$ cat src/rtl/inst_encoder_if.sv
// rtl/inst_encoder_if.sv - descriptor-in / encoded-word-out handshake bundle for inst_encoder
interface inst_encoder_if;
    logic        in_valid;
    logic        in_ready;
    logic [6:0]  in_opcode;
    logic [2:0]  in_funct3;
    logic        in_alt;
    logic [4:0]  in_rd;
    logic [4:0]  in_rs1;
    logic [4:0]  in_rs2;
    logic [31:0] in_imm;
    logic        out_valid;
    logic        out_ready;
    logic [31:0] out_inst;
    logic        out_err;

    modport slave (
        input  in_valid, in_opcode, in_funct3, in_alt, in_rd, in_rs1, in_rs2, in_imm, out_ready,
        output in_ready, out_valid, out_inst, out_err
    );

    modport master (
        output in_valid, in_opcode, in_funct3, in_alt, in_rd, in_rs1, in_rs2, in_imm, out_ready,
        input  in_ready, out_valid, out_inst, out_err
    );
endinterface

$ cat src/rtl/inst_encoder.sv
// rtl/inst_encoder.sv - two-stage RV32I instruction encoder with illegal-descriptor NOP substitution
module inst_encoder #(
    parameter int CNT_W = 16
) (
    input  logic               clk,
    input  logic               rst_n,
    inst_encoder_if.slave      bus,
    output logic [CNT_W-1:0]   inst_cnt,
    output logic [CNT_W-1:0]   err_cnt
);

    localparam logic [6:0] OP_LUI   = 7'b0110111;
    localparam logic [6:0] OP_AUIPC = 7'b0010111;
    localparam logic [6:0] OP_JAL   = 7'b1101111;
    localparam logic [6:0] OP_JALR  = 7'b1100111;
    localparam logic [6:0] OP_BRCH  = 7'b1100011;
    localparam logic [6:0] OP_LOAD  = 7'b0000011;
    localparam logic [6:0] OP_STORE = 7'b0100011;
    localparam logic [6:0] OP_ALUI  = 7'b0010011;
    localparam logic [6:0] OP_ALU   = 7'b0110011;
    localparam logic [6:0] OP_FENCE = 7'b0001111;
    localparam logic [6:0] OP_ECBK  = 7'b1110011;
    localparam logic [31:0] NOP     = 32'h0000_0013;

    // Stage 1: registered descriptor
    logic        s1_valid_q;
    logic [6:0]  s1_opcode_q;
    logic [2:0]  s1_funct3_q;
    logic        s1_alt_q;
    logic [4:0]  s1_rd_q;
    logic [4:0]  s1_rs1_q;
    logic [4:0]  s1_rs2_q;
    logic [31:0] s1_imm_q;

    // Stage 2: registered encoded word
    logic        out_valid_q;
    logic [31:0] out_inst_q;
    logic        out_err_q;

    logic [CNT_W-1:0] inst_cnt_q, inst_cnt_d;
    logic [CNT_W-1:0] err_cnt_q, err_cnt_d;

    logic [31:0] enc_inst_d;
    logic        enc_err_d;
    logic [31:0] raw_inst;
    logic        raw_err;

    logic stall;
    logic s1_advance;
    logic in_fire;
    logic out_fire;

    assign stall      = out_valid_q && !bus.out_ready;
    assign s1_advance = s1_valid_q && !stall;
    assign in_fire    = bus.in_valid && bus.in_ready;
    assign out_fire   = out_valid_q && bus.out_ready;

    assign bus.in_ready  = !s1_valid_q || s1_advance;
    assign bus.out_valid = out_valid_q;
    assign bus.out_inst  = out_inst_q;
    assign bus.out_err   = out_err_q;
    assign inst_cnt      = inst_cnt_q;
    assign err_cnt       = err_cnt_q;

    // Immediate range checks expressed as "upper bits are a sign extension".
    logic fits12;
    logic fits13;
    logic fits21;

    assign fits12 = (s1_imm_q[31:11] == {21{s1_imm_q[11]}});
    assign fits13 = (s1_imm_q[31:12] == {20{s1_imm_q[12]}});
    assign fits21 = (s1_imm_q[31:20] == {12{s1_imm_q[20]}});

    always_comb begin
        raw_inst = NOP;
        raw_err  = 1'b0;
        case (s1_opcode_q)
            OP_LUI, OP_AUIPC: begin
                raw_inst = {s1_imm_q[31:12], s1_rd_q, s1_opcode_q};
                raw_err  = (s1_imm_q[11:0] != 12'd0);
            end
            OP_JAL: begin
                raw_inst = {s1_imm_q[20], s1_imm_q[10:1], s1_imm_q[11], s1_imm_q[19:12],
                            s1_rd_q, s1_opcode_q};
                raw_err  = s1_imm_q[0] || !fits21;
            end
            OP_BRCH: begin
                raw_inst = {s1_imm_q[12], s1_imm_q[10:5], s1_rs2_q, s1_rs1_q, s1_funct3_q,
                            s1_imm_q[4:1], s1_imm_q[11], s1_opcode_q};
                raw_err  = s1_imm_q[0] || !fits13 ||
                           (s1_funct3_q == 3'b010) || (s1_funct3_q == 3'b011);
            end
            OP_STORE: begin
                raw_inst = {s1_imm_q[11:5], s1_rs2_q, s1_rs1_q, s1_funct3_q, s1_imm_q[4:0],
                            s1_opcode_q};
                raw_err  = !fits12 || (s1_funct3_q > 3'b010);
            end
            OP_JALR, OP_FENCE: begin
                raw_inst = {s1_imm_q[11:0], s1_rs1_q, s1_funct3_q, s1_rd_q, s1_opcode_q};
                raw_err  = !fits12 || (s1_funct3_q != 3'b000);
            end
            OP_LOAD: begin
                raw_inst = {s1_imm_q[11:0], s1_rs1_q, s1_funct3_q, s1_rd_q, s1_opcode_q};
                raw_err  = !fits12 || (s1_funct3_q == 3'b011) ||
                           (s1_funct3_q == 3'b110) || (s1_funct3_q == 3'b111);
            end
            OP_ALUI: begin
                // Shifts carry a 5-bit shamt plus funct7; everything else is a plain I-type
                if ((s1_funct3_q == 3'b001) || (s1_funct3_q == 3'b101)) begin
                    raw_inst = {1'b0, s1_alt_q, 5'b00000, s1_imm_q[4:0], s1_rs1_q, s1_funct3_q,
                                s1_rd_q, s1_opcode_q};
                    raw_err  = (s1_imm_q[31:5] != 27'd0) ||
                               (s1_alt_q && (s1_funct3_q == 3'b001));
                end else begin
                    raw_inst = {s1_imm_q[11:0], s1_rs1_q, s1_funct3_q, s1_rd_q, s1_opcode_q};
                    raw_err  = !fits12;
                end
            end
            OP_ALU: begin
                raw_inst = {1'b0, s1_alt_q, 5'b00000, s1_rs2_q, s1_rs1_q, s1_funct3_q,
                            s1_rd_q, s1_opcode_q};
                raw_err  = s1_alt_q && (s1_funct3_q != 3'b000) && (s1_funct3_q != 3'b101);
            end
            OP_ECBK: begin
                raw_inst = {s1_imm_q[11:0], 5'b00000, 3'b000, 5'b00000, s1_opcode_q};
                raw_err  = (s1_imm_q[31:1] != 31'd0);
            end
            default: begin
                raw_inst = NOP;
                raw_err  = 1'b1;
            end
        endcase
    end

    assign enc_err_d  = raw_err;
    assign enc_inst_d = raw_err ? NOP : raw_inst;

    always_comb begin
        inst_cnt_d = inst_cnt_q;
        err_cnt_d  = err_cnt_q;
        if (out_fire) begin
            if (out_err_q) begin
                if (err_cnt_q != {CNT_W{1'b1}}) err_cnt_d = err_cnt_q + 1'b1;
            end else begin
                if (inst_cnt_q != {CNT_W{1'b1}}) inst_cnt_d = inst_cnt_q + 1'b1;
            end
        end
    end

    always_ff @(posedge clk or negedge rst_n) begin
        if (!rst_n) begin
            s1_valid_q  <= 1'b0;
            s1_opcode_q <= 7'd0;
            s1_funct3_q <= 3'd0;
            s1_alt_q    <= 1'b0;
            s1_rd_q     <= 5'd0;
            s1_rs1_q    <= 5'd0;
            s1_rs2_q    <= 5'd0;
            s1_imm_q    <= 32'd0;
            out_valid_q <= 1'b0;
            out_inst_q  <= 32'd0;
            out_err_q   <= 1'b0;
            inst_cnt_q  <= '0;
            err_cnt_q   <= '0;
        end else begin
            if (in_fire) begin
                s1_valid_q  <= 1'b1;
                s1_opcode_q <= bus.in_opcode;
                s1_funct3_q <= bus.in_funct3;
                s1_alt_q    <= bus.in_alt;
                s1_rd_q     <= bus.in_rd;
                s1_rs1_q    <= bus.in_rs1;
                s1_rs2_q    <= bus.in_rs2;
                s1_imm_q    <= bus.in_imm;
            end else if (s1_advance) begin
                s1_valid_q  <= 1'b0;
            end

            // S2 only changes when not stalled, so a held word stays stable
            if (s1_advance) begin
                out_valid_q <= 1'b1;
                out_inst_q  <= enc_inst_d;
                out_err_q   <= enc_err_d;
            end else if (out_fire) begin
                out_valid_q <= 1'b0;
            end

            inst_cnt_q <= inst_cnt_d;
            err_cnt_q  <= err_cnt_d;
        end
    end

endmodule

$ cat src/flat_wrapper.sv
// flat-port wrapper written by rule: the top's interface ports become plain ports
module inst_encoder_flat 
#(
    parameter int CNT_W = 16
)
  (clk, rst_n, inst_cnt, err_cnt, bus_in_valid, bus_in_opcode, bus_in_funct3, bus_in_alt, bus_in_rd, bus_in_rs1, bus_in_rs2, bus_in_imm, bus_out_ready, bus_in_ready, bus_out_valid, bus_out_inst, bus_out_err);
  inst_encoder_if bus_i ();
  input  logic clk;
  input  logic rst_n;
  output logic [CNT_W-1:0] inst_cnt;
  output logic [CNT_W-1:0] err_cnt;
  input wire logic [$bits(bus_i.in_valid)-1:0] bus_in_valid;
  input wire logic [$bits(bus_i.in_opcode)-1:0] bus_in_opcode;
  input wire logic [$bits(bus_i.in_funct3)-1:0] bus_in_funct3;
  input wire logic [$bits(bus_i.in_alt)-1:0] bus_in_alt;
  input wire logic [$bits(bus_i.in_rd)-1:0] bus_in_rd;
  input wire logic [$bits(bus_i.in_rs1)-1:0] bus_in_rs1;
  input wire logic [$bits(bus_i.in_rs2)-1:0] bus_in_rs2;
  input wire logic [$bits(bus_i.in_imm)-1:0] bus_in_imm;
  input wire logic [$bits(bus_i.out_ready)-1:0] bus_out_ready;
  output wire logic [$bits(bus_i.in_ready)-1:0] bus_in_ready;
  output wire logic [$bits(bus_i.out_valid)-1:0] bus_out_valid;
  output wire logic [$bits(bus_i.out_inst)-1:0] bus_out_inst;
  output wire logic [$bits(bus_i.out_err)-1:0] bus_out_err;
  assign bus_i.in_valid = bus_in_valid;
  assign bus_i.in_opcode = bus_in_opcode;
  assign bus_i.in_funct3 = bus_in_funct3;
  assign bus_i.in_alt = bus_in_alt;
  assign bus_i.in_rd = bus_in_rd;
  assign bus_i.in_rs1 = bus_in_rs1;
  assign bus_i.in_rs2 = bus_in_rs2;
  assign bus_i.in_imm = bus_in_imm;
  assign bus_i.out_ready = bus_out_ready;
  assign bus_in_ready = bus_i.in_ready;
  assign bus_out_valid = bus_i.out_valid;
  assign bus_out_inst = bus_i.out_inst;
  assign bus_out_err = bus_i.out_err;
  inst_encoder #(.CNT_W(CNT_W)) u_core (.clk(clk), .rst_n(rst_n), .bus(bus_i), .inst_cnt(inst_cnt), .err_cnt(err_cnt));
endmodule
$ cat config.mk
export PLATFORM = asap7
export DESIGN_NAME = inst_encoder_flat
export DESIGN_NICKNAME = d
export VERILOG_FILES = /design/src/rtl/inst_encoder_if.sv /design/src/rtl/inst_encoder.sv /design/src/flat_wrapper.sv
export SDC_FILE = /design/constraint.sdc
export NUM_CORES = 1
export LEC_CHECK = 0
export ABC_CLOCK_PERIOD_IN_PS = 305
export BUFFER_PORTS_ARGS = -buffer_cell BUFx3_ASAP7_75t_R
export CORE_MARGIN = 1.5
export CORE_UTILIZATION = 51
export CORNER = TC
export CTS_CLUSTER_SIZE = 40
export DETAILED_ROUTE_END_ITERATION = 10
export PLACE_DENSITY = 0.78
export SETUP_SLACK_MARGIN = 30.0
export SYNTH_ARGS = -nofsm -noshare
export SYNTH_HDL_FRONTEND = slang
export SYNTH_SLANG_ARGS = --single-unit
$ cat constraint.sdc
# times in ps, capacitances in fF
create_clock -name clk -period 305 [get_ports clk]
set_input_delay 30.5 -clock clk [delete_from_list [all_inputs] [get_ports clk]]
set_output_delay 30.5 -clock clk [all_outputs]
set_load 1 [all_outputs]
# After elaboration in Yosys (flattened, before gate mapping)
# Index checks and enable logic that the tools add are counted.
[classes] n_addsub=2 magnitude_cmp=1 eq_ne=23 n_mux=9 n_bitwise=1 reduce_logical=36
[ops] operator="32-bit one-hot mux with 8 select lines" count=1
[ops] operator="32-bit two-way mux" count=2
[ops] operator="16-bit by 1-bit adder with 16-bit output, second input constant" count=2
[ops] operator="16-bit inequality test, second input constant" count=2
[ops] operator="31-bit nonzero test" count=1
[ops] operator="7-bit equality test, second input constant" count=4
[ops] operator="27-bit nonzero test" count=1
[ops] operator="7-bit by 6-bit equality test with 1-bit output, second input constant" count=3
[ops] operator="20-bit equality test" count=1
[ops] operator="19-bit equality test" count=1
[ops] operator="7-bit by 5-bit equality test with 1-bit output, second input constant" count=2
[ops] operator="1-bit logical OR" count=12
[ops] operator="12-bit nonzero test" count=1
[ops] operator="11-bit equality test" count=1
[ops] operator="3-bit equality test, second input constant" count=3
[ops] operator="1-bit one-hot mux with 9 select lines" count=1
[ops] operator="7-bit by 2-bit equality test with 1-bit output, second input constant" count=1
[ops] operator="7-bit by 4-bit equality test with 1-bit output, second input constant" count=1
[ops] operator="1-bit logical AND" count=7
[ops] operator="3-bit by 2-bit equality test with 1-bit output, second input constant" count=2
[ops] operator="1-bit zero test" count=6
[ops] operator="3-bit AND reduction" count=2
[ops] operator="1-bit two-way mux" count=5
[ops] operator="2-bit nonzero test" count=2
[ops] operator="other kinds (7)" count=8
[word_totals] register_bits=125 inputBits=62 out_inout_bits=67 word_cells=85

# Depth between registers and ports, before layout
# Gate-level depths: netlist of run 1.
[logic_depth] depth_word=7 mapped_depth=10 ltp_nobuf=7

# Least setup slack after synthesis of run 1
# OpenSTA, ideal clock, no wires.
[synth_path] kind="reg2reg" startpoint="register u_core.s1_opcode_q[0]" endpoint="register u_core.out_inst_q[25], in the netlist u_core.bus.out_inst[25]" setup_time_ps=18.9 arrival_time_ps=330.2 required_ps=286.1 slack_ps=-44.1 path_stages_with_launch=10 n_path_buf=2 synth_period_minus_slack_ps=349.1 path_cell_list="DFFASRHQNx1 NOR2x1 INVx1 OR5x1 BUFx3 OA22x2 AND5x1 AND4x2 BUFx6f AO22x2"
[synth_via] elab_chain_len=4 elab_cells_between_ends=17 cone_classes="eq/ne (11); mux (3); reduce/logical (3)"
[synth_rtl] item="from (decl)" line="inst_encoder.sv:27" text="logic [6:0] s1_opcode_q;"
[synth_rtl] item="from (signal assigned)" line="inst_encoder.sv:168" text="s1_opcode_q <= bus.in_opcode;"
[synth_rtl] item="7-bit equality test (tied with other cells)" line="inst_encoder.sv:77" text="case (s1_opcode_q)"
[synth_rtl] item="3-bit OR reduction (no line) / 2-bit OR reduction (equally long branches)"
[synth_rtl] item="32-bit one-hot mux with 8 select lines / 1-bit one-hot mux with 9 select lines (equally long branches)" line="inst_encoder.sv:77"
[synth_rtl] item="32-bit two-way mux *" line="inst_encoder.sv:136" text="assign enc_inst_d = raw_err ? NOP : raw_inst;"
[synth_rtl] item="to (signal assigned)" line="inst_encoder.sv:182" text="out_inst_q <= enc_inst_d;"
[synth_rtl] item="to (decl)" line="inst_encoder.sv:37" text="logic [31:0] out_inst_q;"
# Mark *: on every way between the ends. The rest lies on a longest branch, timed or not.
# A chain may end at the register's enable or synchronous reset.

# Final worst setup path of run 1
[layout_path] startpoint="register u_core.s1_imm_q[26]" endpoint="register u_core.out_inst_q[15], in the netlist u_core.bus.out_inst[15]"
[layout_via] elab_chain_len=7 elab_cells_between_ends=21 cone_classes="eq/ne (3); mux (3); reduce/logical (15)"
[layout_rtl] item="from (decl)" line="inst_encoder.sv:33" text="logic [31:0] s1_imm_q;"
[layout_rtl] item="from (signal assigned)" line="inst_encoder.sv:174" text="s1_imm_q <= bus.in_imm;"
[layout_rtl] item="20-bit equality test / 19-bit equality test (equally long branches)" line="inst_encoder.sv:70, inst_encoder.sv:71"
[layout_rtl] item="1-bit zero test (on tied branches)"
[layout_rtl] item="1-bit logical OR (on tied branches) (2 in series)" line="inst_encoder.sv:104, inst_encoder.sv:90"
[layout_rtl] item="1-bit logical OR (on tied branches)" line="inst_encoder.sv:105, inst_encoder.sv:91"
[layout_rtl] item="1-bit one-hot mux with 9 select lines *" line="inst_encoder.sv:77"
[layout_rtl] item="32-bit two-way mux *" line="inst_encoder.sv:136"
# Marks and branches as above.

==> results.ini, run 1 <==
[min_path]
hold_depth=4
min_path_type=in2reg

[route]
wl_per_cell_microns=2.00
drc_errors=0
drtIter0Drc=185
drt_first_pass_iters=4
num_vias=8272
vias_per_cell=6.52
ant_nets=0
finalWirelength_microns=2530

[critical_path]
critPathLaunchType=flip-flop
arrival_ps=428
critPathMaxStageDelay_ps=71
cp.required_ps=368
critical_path_class=reg2reg
path_cells=AND4x1 -> AND4x1 -> AND5x1 -> AO21x1 -> AND4x1 -> AND4x2 -> BUFx6f -> AO22x2
crit_path_frequent_cell=AND4x1
cp_slowest_cell=DFFASRHQNx1
cp_top_family=simple AND/OR/NAND/NOR gates
endpoint_kind=flip-flop
reg2reg_depth=8
cp_num_buf_inv=1
critPathMaxFanout=19
crit_cells=8

[finish]
num-nets-final=1220
syn_to_final_growth_pct=49.8
antennaDiodeCount=0
drive_above_1_share_pct=47.6
fill_cells=778

[timing]
max_slew_margin_pct=37.5
rsz0062_at_grt=yes
setup_ws_ps=-60.1
worstMarginPinSlew_ps=200
drv_slew=0
fmax_mhz=2740
min_period_ps=365
setup_violations=31
hold_violations=0
fin_crit_sh_pct=120
fin_skew_ps=5.00

[yosys]
netlist_top_cells_area=DFFASRHQNx1, AO21x1, NOR2x1
synth_common_cells=DFFASRHQNx1, INVx1, AO21x1
synth_xor_area_share_pct=3.43
ys_seq_elements=124
synth_most_common_cell=DFFASRHQNx1
syn_area_per_cell_sq_um=0.150
syn_inst=622
yosys_warnings=1
synthAdderAreaFrac_pct=0.140
synth_ff_type=DFFASRHQNx1
ys_seq_area_share_pct=50.3
synthSimpleGateAreaFrac_pct=19.5
yosysTopAreaCell=DFFASRHQNx1
synth_comb_area_leader=simple AND/OR/NAND/NOR gates
synth-compound-area-share_pct=19.4
syn_area_sq_um=93.4
synth_top_area_share_pct=50.3
synth_cell_types=34
synth-async-reset-ratio_pct=100

[placed_design]
dp.final_hpwl_microns=1720
place.gp.congestion=0.630
place_ws_ps=-48.9
portBuffers=128

[run_status]
violations=setup timing
status=finished with violations

[run]
drv_cap=0

[floorplan]
core_sq_um=179
initial_core_util_pct=52.3
pin_count=129
rows=49
chipWidth_microns=16.5
die_area_sq_um=273
die_h_microns=16.5

[clocking]
cts_root_buf=BUFx4
cts_tree=built
path_clk_slew_ps=15
numCtsBuffers=17
cts.sink_count=124
clk_latency_ps=83
htree_levels=4
clockBufferDepth=2

[global_route]
grt.overflow.total=0
grt_pass1_vias=8042
grt_util_all_layers_pct=11.1
grt_first_pass_wirelength_microns=4000
grt_max_degree=44

[pwr]
ir_drop_v=0.00460
leakage_nw=114
finalPower_mw=1.54
power.density_nw_per_um2=11000

## registers in the layout (all words and copies together) (netlist names)
signal / flops
u_core.bus.out_err: 1
u_core.bus.out_inst: 31
u_core.bus.out_valid: 1
u_core.err_cnt: 16
u_core.inst_cnt: 16
u_core.s1_alt_q: 1
u_core.s1_funct3_q: 3
u_core.s1_imm_q: 32
u_core.s1_opcode_q: 7
u_core.s1_rd_q: 5
u_core.s1_rs1_q: 5
u_core.s1_rs2_q: 5
u_core.s1_valid_q: 1
## layer usage
layer / wire length [microns] / vias up / global-route usage [%]
M6: 0 / 0 / 0
M4: 313 / 96 / 3.46
M2: 780 / 4430 / 22.8
M5: 84 / 0 / 3.20
M7: 0 / - / 0
M1: - / 3088 / -
M3: 1350 / 658 / 24.6
## worst register-to-register path, stage by stage, from the launching register on
cell and delay, ps:
DFFASRHQNx1 71, AND4x1 37, AND4x1 37, AND5x1 44, AO21x1 20, AND4x1 35, AND4x2 43, BUFx6f 26
AO22x2 33
## path summary, 6_finish.rpt
path,from,end,slack [ps]
max,u_core.s1_imm_q[26],u_core.bus.out_inst[15],-60
min,bus_in_valid,u_core.s1_valid_q,9
max reg2reg,u_core.s1_imm_q[26],u_core.bus.out_inst[15],-60
min reg2reg,u_core.bus.out_inst[1],u_core.bus.out_inst[1],56
max in group asynchronous,rst_n,u_core.s1_imm_q[10],195
min in group asynchronous,rst_n,u_core.bus.out_inst[1],15
## where the power goes
part	internal (mW)	switching [mW]	total [mW]
registers	0.465	0.0551	0.520
clock network	0.286	0.213	0.499
logic	0.287	0.229	0.517
## cells in the final DEF (no fill, tap or decap), drive strengths merged
master | synthesis | routed
OAI21 | 12 | 12
OA21 | 13 | 13
BUF | 34 | 448
NAND2 | 14 | 14
AND4 | 14 | 14
AND5 | 7 | 7
AO21 | 69 | 69
OA22 | 3 | 3
AOI21 | 2 | 2
OR5 | 6 | 6
AO32 | 1 | 1
NAND3 | 1 | 1
AND3 | 27 | 27
MAJ | 1 | 1
AND2 | 14 | 14
AO221 | 5 | 5
TIEHI | 1 | 124
DFFASRHQN | 124 | 124
AO22 | 29 | 29
OR2 | 13 | 13
NOR3 | 3 | 3
OA211 | 1 | 1
OR4 | 17 | 17
XNOR2 | 20 | 20
NOR2 | 54 | 54
INV | 88 | 100
OR3 | 25 | 25
AOI22 | 2 | 2
OAI22 | 22 | 22
## kinds of logic (layout without fill, tap and decap cells)
group	count (synthesis)	after routing
simple gates	195	195
compound gates	159	159
flops	124	124
buf+inv	122	548
xor+xnor	20	20
fa+ha+maj	1	1
other cells	1	124
## layout make-up
type	instances	area, sq um	share of cell area [%]
repair buffers	428	36.0	25.7
clock buffers	20	3.95	2.82
well taps	98	2.86	2.04
inverters	88	3.86	2.76
flip-flops and latches	124	47.0	33.6
multi-input cells	375	39.8	28.5
tie cells	124	5.42	3.88
clock inverters	12	1.05	0.750
## repair_timing
action                                  4_1_cts  5_1_grt
hold endpoints to repair                    103        6
resized for setup                             3       10
endpoints found under the setup margin       70       95
setup buffers                                17        9
hold buffers                                167        6
pin swaps                                    22       10
## stage by stage
step / hold slack, ps / setup TNS, ps / std cells / cell area [sq um] / utilization (%)
3_3_place_gp: 46.4 / -1207 / 1038 / 119 / 66.9
6_report: 9.02 / -1675 / 1269 / 140 / 78.4
2_1_floorplan: 9.34 / -1051 / 745 / 98.9 / -
4_1_cts: 0.298 / -1452 / 1254 / 138 / 77.4
5_1_grt: 6.45 / -1820 / 1269 / 140 / 78.4
3_5_place_dp: 46.8 / -1376 / 1038 / 119 / 66.9
Note: power is estimated with default switching activity, not from simulation.
==> run 2: changes to the inputs <==
REMOVE_ABC_BUFFERS = 1   (was default)
==> run 2 against run 1 <==
Against the previous run: the flow still finishes with violations (setup timing); clock power increased by 1%; combinational power increased by 3.9%; critical path depth unchanged; maximum frequency decreased by 0.99%.
==> results.ini, run 2 (synthesized netlist as in run 1, its figures left out) <==
[run_status]
status=finished with violations  ; unchanged
violations=setup timing  ; unchanged

[placed_design]
placed_cells=1038  ; unchanged
place.gp.congestion=0.611  ; was 0.630
portBuffers=128  ; unchanged
place_ws_ps=-57.7  ; was -48.9 ps
dp.final_hpwl_microns=1720  ; about the same
place_area_sq_um=120  ; was 119 sq um

[min_path]
holdPathEnd=u_core.s1_rs2_q[2]  ; was u_core.s1_valid_q
min_path_type=in2reg  ; unchanged
hold_start=bus_in_rs2[2]  ; was bus_in_valid
hold_depth=4  ; unchanged

[finish]
final_area_sq_um=142  ; was 140 sq um
antennaDiodeCount=0  ; unchanged
drive_above_1_share_pct=48.5  ; was 47.6%
layout_common_cells=BUFx3, BUFx2, DFFASRHQNx1, TIEHIx1, INVx1  ; unchanged
final_cells=1288  ; was 1269
final_common_cell=BUFx3  ; unchanged
largest_register_ffs=32  ; unchanged
fill_cells=732  ; was 778
syn_to_final_growth_pct=51.9  ; was 49.8%
num-nets-final=1240  ; was 1220
post-route-util_pct=79.5  ; was 78.4%
largest-register=u_core.s1_imm_q  ; unchanged

[critical_path]
cp_slowest_cell=DFFASRHQNx1  ; unchanged
arrival_ps=433  ; was 428 ps
reg2reg_from=u_core.s1_imm_q[19]  ; was u_core.s1_imm_q[26]
critPathMaxFanout=11  ; was 19
crit_path_frequent_cell=AND4x1  ; unchanged
reg2reg_depth=8  ; unchanged
r2r_end=u_core.bus.out_inst[19]  ; was u_core.bus.out_inst[15]
critPathLaunchType=flip-flop  ; unchanged
endpoint_kind=flip-flop  ; unchanged
critPathMaxStageDelay_ps=65  ; was 71 ps
r2r_slack_ps=-64  ; was -60 ps
critical_path_class=reg2reg  ; unchanged
path_cells=AND4x1 -> AND4x1 -> AND5x1 -> AO21x1 -> AND4x1 -> AND4x2 -> BUFx6f -> AO22x2  ; unchanged
cp.required_ps=370  ; was 368 ps

[floorplan]
die_h_microns=16.5  ; unchanged
initial_core_util_pct=52.3  ; unchanged
rows=49  ; unchanged
die_area_sq_um=273  ; unchanged
chipWidth_microns=16.5  ; unchanged
pin_count=129  ; unchanged
core_sq_um=179  ; unchanged

[timing]
fin_skew_ps=8.64  ; was 5.00 ps
setup_violations=31  ; unchanged
hold_ws_ps=4.59  ; was 9.02 ps
rsz0062_at_grt=yes  ; unchanged
drv_slew=0  ; unchanged
fmax_mhz=2710  ; was 2740 MHz
worstMarginPinSlew_ps=197  ; was 200 ps
finalSetupTns_ps=-1879  ; was -1675 ps
max_slew_margin_pct=38.4  ; was 37.5%
hold_violations=0  ; unchanged
setup_ws_ps=-63.8  ; was -60.1 ps
min_period_ps=369  ; was 365 ps
fin_crit_sh_pct=121  ; was 120%

[route]
drc_errors=0  ; unchanged
drtIter0Drc=222  ; was 185
finalWirelength_microns=2630  ; was 2530 microns
drt_first_pass_iters=4  ; unchanged
wl_m4_microns=308  ; was 313 microns
num_vias=8486  ; was 8272
vias_per_cell=6.59  ; was 6.52
wl_per_cell_microns=2.04  ; was 2.00 microns
wl_m3_microns=1440  ; was 1350 microns
drt-m2-wl_microns=806  ; was 780 microns
ant_nets=0  ; unchanged

[pwr]
ir_drop_v=0.00512  ; was 0.00460 V
finalPower_mw=1.56  ; was 1.54 mW
leakage_nw=117  ; was 114 nW
power.density_nw_per_um2=11000  ; about the same

[clocking]
cts_root_buf=BUFx4  ; unchanged
path_clk_slew_ps=15  ; about the same
cts_tree=built  ; unchanged
htree_levels=4  ; unchanged
cts.sink_count=124  ; unchanged
clockBufferDepth=2  ; unchanged
clk_latency_ps=87  ; was 83 ps
numCtsBuffers=17  ; unchanged

[global_route]
grt_first_pass_wirelength_microns=4060  ; was 4000 microns
grt_pass1_vias=7994  ; was 8042
grt.overflow.total=0  ; unchanged
grt_util_all_layers_pct=11.3  ; was 11.1%
grt_max_degree=47  ; was 44

[run]
drv_cap=0  ; unchanged

-- run 2: worst max-delay path: cells and delay by family (launching register included) --
family          cells  cell delay [ps]
compound gates      2               47
buf+inv             1               28
flops               1               65
simple gates        5              204
-- run 2: power by group --
part	internal (mW)	leakage, nW	switching [mW]
clock network	0.301	7.15	0.204
registers	0.465	20.9	0.0548
logic	0.302	89.2	0.236
total	1.07	117	0.494
-- run 2: metal layers --
layer  GRT usage, %  part of all wire [%]  up-vias
M7                0                     0        -
M2             23.0                    31     4533
M6                0                     0        0
M5             2.59                   3.0        0
M3             25.6                    55      738
M4             3.47                    12       88
M1                -                     -     3127
-- run 2: area by class of cell --
type / count / area [sq um] / share of cell area (%)
well taps: 98 / 2.86 / 2.01
clock buffers: 22 / 4.30 / 3.03
flip-flops and latches: 124 / 47.0 / 33.1
tie cells: 124 / 5.42 / 3.82
repair buffers: 448 / 38.0 / 26.8
inverters: 88 / 3.88 / 2.73
clock inverters: 9 / 0.714 / 0.503
multi-input cells: 375 / 39.8 / 28.0
-- run 2: timing repair --
item / in CTS / in global routing
setup buffers: 25 / 14
pin swaps: 39 / 29
gates resized for setup: 8 / 12
hold buffers: 175 / 3
endpoints found under the hold margin: 102 / 3
endpoints found under the setup margin: 54 / 62
gates cloned: 0 / 2
-- run 2: worst max-delay path by stage --
stage                         endpoint  slack, ps  depth (start not counted)             startpoint
2_1_floorplan   u_core.bus.out_inst[5]        -88                          7  u_core.s1_opcode_q[2]
3_3_place_gp    u_core.bus.out_inst[9]        -48                          8    u_core.s1_imm_q[13]
3_5_place_dp   u_core.bus.out_inst[22]        -58                          8    u_core.s1_imm_q[26]
4_1_cts        u_core.bus.out_inst[21]        -60                          8    u_core.s1_imm_q[26]
5_1_grt        u_core.bus.out_inst[23]        -67                          8    u_core.s1_imm_q[17]
6_report       u_core.bus.out_inst[19]        -64                          8    u_core.s1_imm_q[19]
==> run 3: changes to the inputs <==
CORE_MARGIN = 0.5   (was 1.5)
TNS_END_PERCENT = 10   (was default)
==> run 3 against run 2 <==
Against the previous run: the run still ends with setup timing unresolved; first-iteration DRC count is 27% higher; cell count is 3.6% lower; die area is 23% lower; total power is 0.85% lower; worst setup slack worse by 2.8 ps; critical path depth stayed put; worst hold slack worse by 4.2 ps; clock skew is 2.9 ps lower.
==> results.ini, run 3 (synthesized netlist as in run 1, its figures left out) <==
[critical_path]
critPathMaxFanout=7  ; was 11
r2r_end=u_core.bus.out_inst[16]  ; was u_core.bus.out_inst[19]
arrival_ps=434  ; was 433 ps
reg2reg_depth=8  ; unchanged
critPathMaxStageDelay_ps=64  ; was 65 ps
cp_num_buf_inv=1  ; unchanged
endpoint_kind=flip-flop  ; unchanged
critPathLaunchType=flip-flop  ; unchanged
reg2reg_from=u_core.s1_imm_q[18]  ; was u_core.s1_imm_q[19]
path_cells=AND4x1 -> AND4x1 -> AND5x1 -> AO21x1 -> AND4x1 -> AND4x2 -> BUFx6f -> AO22x2  ; unchanged
cp.required_ps=367  ; was 370 ps
cp_slowest_cell=DFFASRHQNx1  ; unchanged
critical_path_class=reg2reg  ; unchanged
cp_top_family=simple AND/OR/NAND/NOR gates  ; unchanged
r2r_slack_ps=-67  ; was -64 ps
crit_path_frequent_cell=AND4x1  ; unchanged

[global_route]
grt_max_degree=54  ; was 47
grt_pass1_vias=8081  ; was 7994
grt_first_pass_wirelength_microns=3840  ; was 4060 microns
grt.overflow.total=0  ; unchanged
grt_util_all_layers_pct=14.3  ; was 11.3%

[finish]
largest_register_ffs=32  ; unchanged
largest-register=u_core.s1_imm_q  ; unchanged
final_common_cell=BUFx3  ; unchanged
num-nets-final=1193  ; was 1240
drive_above_1_share_pct=46.3  ; was 48.5%
syn_to_final_growth_pct=47.6  ; was 51.9%
final_area_sq_um=138  ; was 142 sq um
antennaDiodeCount=0  ; unchanged
layout_common_cells=BUFx3, BUFx2, DFFASRHQNx1, TIEHIx1, INVx1  ; unchanged
fill_cells=748  ; was 732

[timing]
worstMarginPinSlew_ps=132  ; was 197 ps
finalSetupTns_ps=-1971  ; was -1879 ps
min_period_ps=372  ; was 369 ps
fin_crit_sh_pct=122  ; was 121%
drv_slew=0  ; unchanged
rsz0062_at_grt=yes  ; unchanged
fin_skew_ps=5.73  ; was 8.64 ps
setup_violations=32  ; was 31
max_slew_margin_pct=58.9  ; was 38.4%
fmax_mhz=2690  ; was 2710 MHz
setup_ws_ps=-66.6  ; was -63.8 ps
hold_ws_ps=0.364  ; was 4.59 ps
hold_violations=0  ; unchanged

[run_status]
status=finished with violations  ; unchanged
violations=setup timing  ; unchanged

[pwr]
power_frac_seq_pct=33.8  ; was 33.3%
p_comb_share_pct=31.8  ; was 34.4%
power.internal_mw=1.07  ; about the same
switchingPower_mw=0.480  ; was 0.494 mW
switching_share_pct=31.0  ; was 31.7%
ir_drop_v=0.00399  ; was 0.00512 V
leakage_nw=111  ; was 117 nW
power.share.clock_pct=34.4  ; was 32.3%
finalPower_mw=1.55  ; was 1.56 mW
power.density_nw_per_um2=11200  ; was 11000 nW/um^2

[floorplan]
die_area_sq_um=211  ; was 273 sq um
pin_count=129  ; unchanged
chipWidth_microns=14.5  ; was 16.5 microns
die_h_microns=14.5  ; was 16.5 microns
rows=49  ; unchanged
core_sq_um=178  ; was 179 sq um
initial_core_util_pct=52.5  ; was 52.3%

[clocking]
cts.sink_count=124  ; unchanged
cts_tree=built  ; unchanged
path_clk_slew_ps=14  ; was 15 ps
clk_latency_ps=84  ; was 87 ps
numCtsBuffers=17  ; unchanged
clockBufferDepth=2  ; unchanged
htree_levels=4  ; unchanged
cts_root_buf=BUFx4  ; unchanged

[route]
drc_errors=0  ; unchanged
drt_first_pass_iters=4  ; unchanged
drt-m2-wl_microns=735  ; was 806 microns
wl_m4_microns=293  ; was 308 microns
num_vias=8323  ; was 8486
vias_per_cell=6.70  ; was 6.59
finalWirelength_microns=2440  ; was 2630 microns
wl_per_cell_microns=1.97  ; was 2.04 microns
wl_m3_microns=1330  ; was 1440 microns
drtIter0Drc=282  ; was 222
ant_nets=0  ; unchanged

[placed_design]
place_ws_ps=-53.6  ; was -57.7 ps
place_area_sq_um=119  ; was 120 sq um
portBuffers=128  ; unchanged
place.gp.congestion=0.653  ; was 0.611
dp.final_hpwl_microns=1600  ; was 1720 microns

[run]
drv_cap=0  ; unchanged

[min_path]
min_path_type=in2async  ; was in2reg

[run 3: cell count changes in the layout (fill, tap and decap cells not counted), moves of 2 or more]
cell | before | now
INVx3 | 6 | 4
BUFx3 | 250 | 225
BUFx12f | 2 | 0
BUFx6f | 16 | 12
BUFx10 | 19 | 22
BUFx2 | 179 | 162
BUFx4f | 0 | 2
[run 3: how the worst max path moves through the flow]
stage / startpoint / end / cells after the start
2_1_floorplan: u_core.s1_opcode_q[2] / u_core.bus.out_inst[5] / 7
3_3_place_gp: u_core.s1_imm_q[13] / u_core.bus.out_inst[15] / 8
3_5_place_dp: u_core.s1_imm_q[13] / u_core.bus.out_inst[30] / 8
4_1_cts: u_core.s1_imm_q[17] / u_core.bus.out_inst[30] / 8
5_1_grt: u_core.s1_imm_q[17] / u_core.bus.out_inst[30] / 8
6_report: u_core.s1_imm_q[18] / u_core.bus.out_inst[16] / 8
[run 3: repair_timing]
| item | in CTS | in global routing |
|---|---|---|
| resized for setup | 13 | 3 |
| hold buffers | 152 | 9 |
| gates cloned | 2 | 0 |
| setup buffers | 6 | 2 |
| pin swaps | 71 | 39 |
| hold endpoints to repair | 83 | 9 |
| setup endpoints to repair | 55 | 76 |
[run 3: metrics by stage]
step	std cells	util, %
after global routing	1242	77.5
after CTS	1231	77.0
after detailed placement	1039	67.1
after floorplan	711	-
final	1242	77.5
after global placement	1039	67.1
[run 3: layout make-up]
type	instances	area [sq um]	share of cell area, %
flip-flops and latches	124	47.0	34.1
multi-input cells	375	39.8	28.9
repair buffers	401	33.6	24.4
tie cells	124	5.42	3.93
clock buffers	25	4.81	3.49
inverters	88	3.86	2.80
well taps	98	2.86	2.07
clock inverters	7	0.569	0.412
[run 3: per-layer routing]
| layer | track usage [%] | part of all wire (%) | vias to the layer above |
|---|---|---|---|
| M1 | - | - | 3034 |
| M2 | 29.8 | 30 | 4454 |
| M3 | 31.9 | 54 | 719 |
| M4 | 3.54 | 12 | 114 |
| M5 | 4.07 | 3.4 | 2 |
| M6 | 0 | 0 | 0 |
| M7 | 0 | 0 | - |
[run 3: worst register-to-register path, delay by kind of cell (launching register included)]
family                 cells  stage delay (ps)
AO/OA/AOI/OAI              2               46
buffers and inverters      1               29
AND/OR/NAND/NOR            5              213
flip-flops                 1               64
[run 3: power groups by stage]
stage                     Sequential (mW)  Combinational, mW  Clock, mW
after floorplan                     0.549              0.218          0
after detailed placement            0.529              0.440          0
final                               0.523              0.492      0.533
after global placement              0.526              0.434          0
after CTS                           0.521              0.481      0.536
after global routing                0.527              0.512      0.553
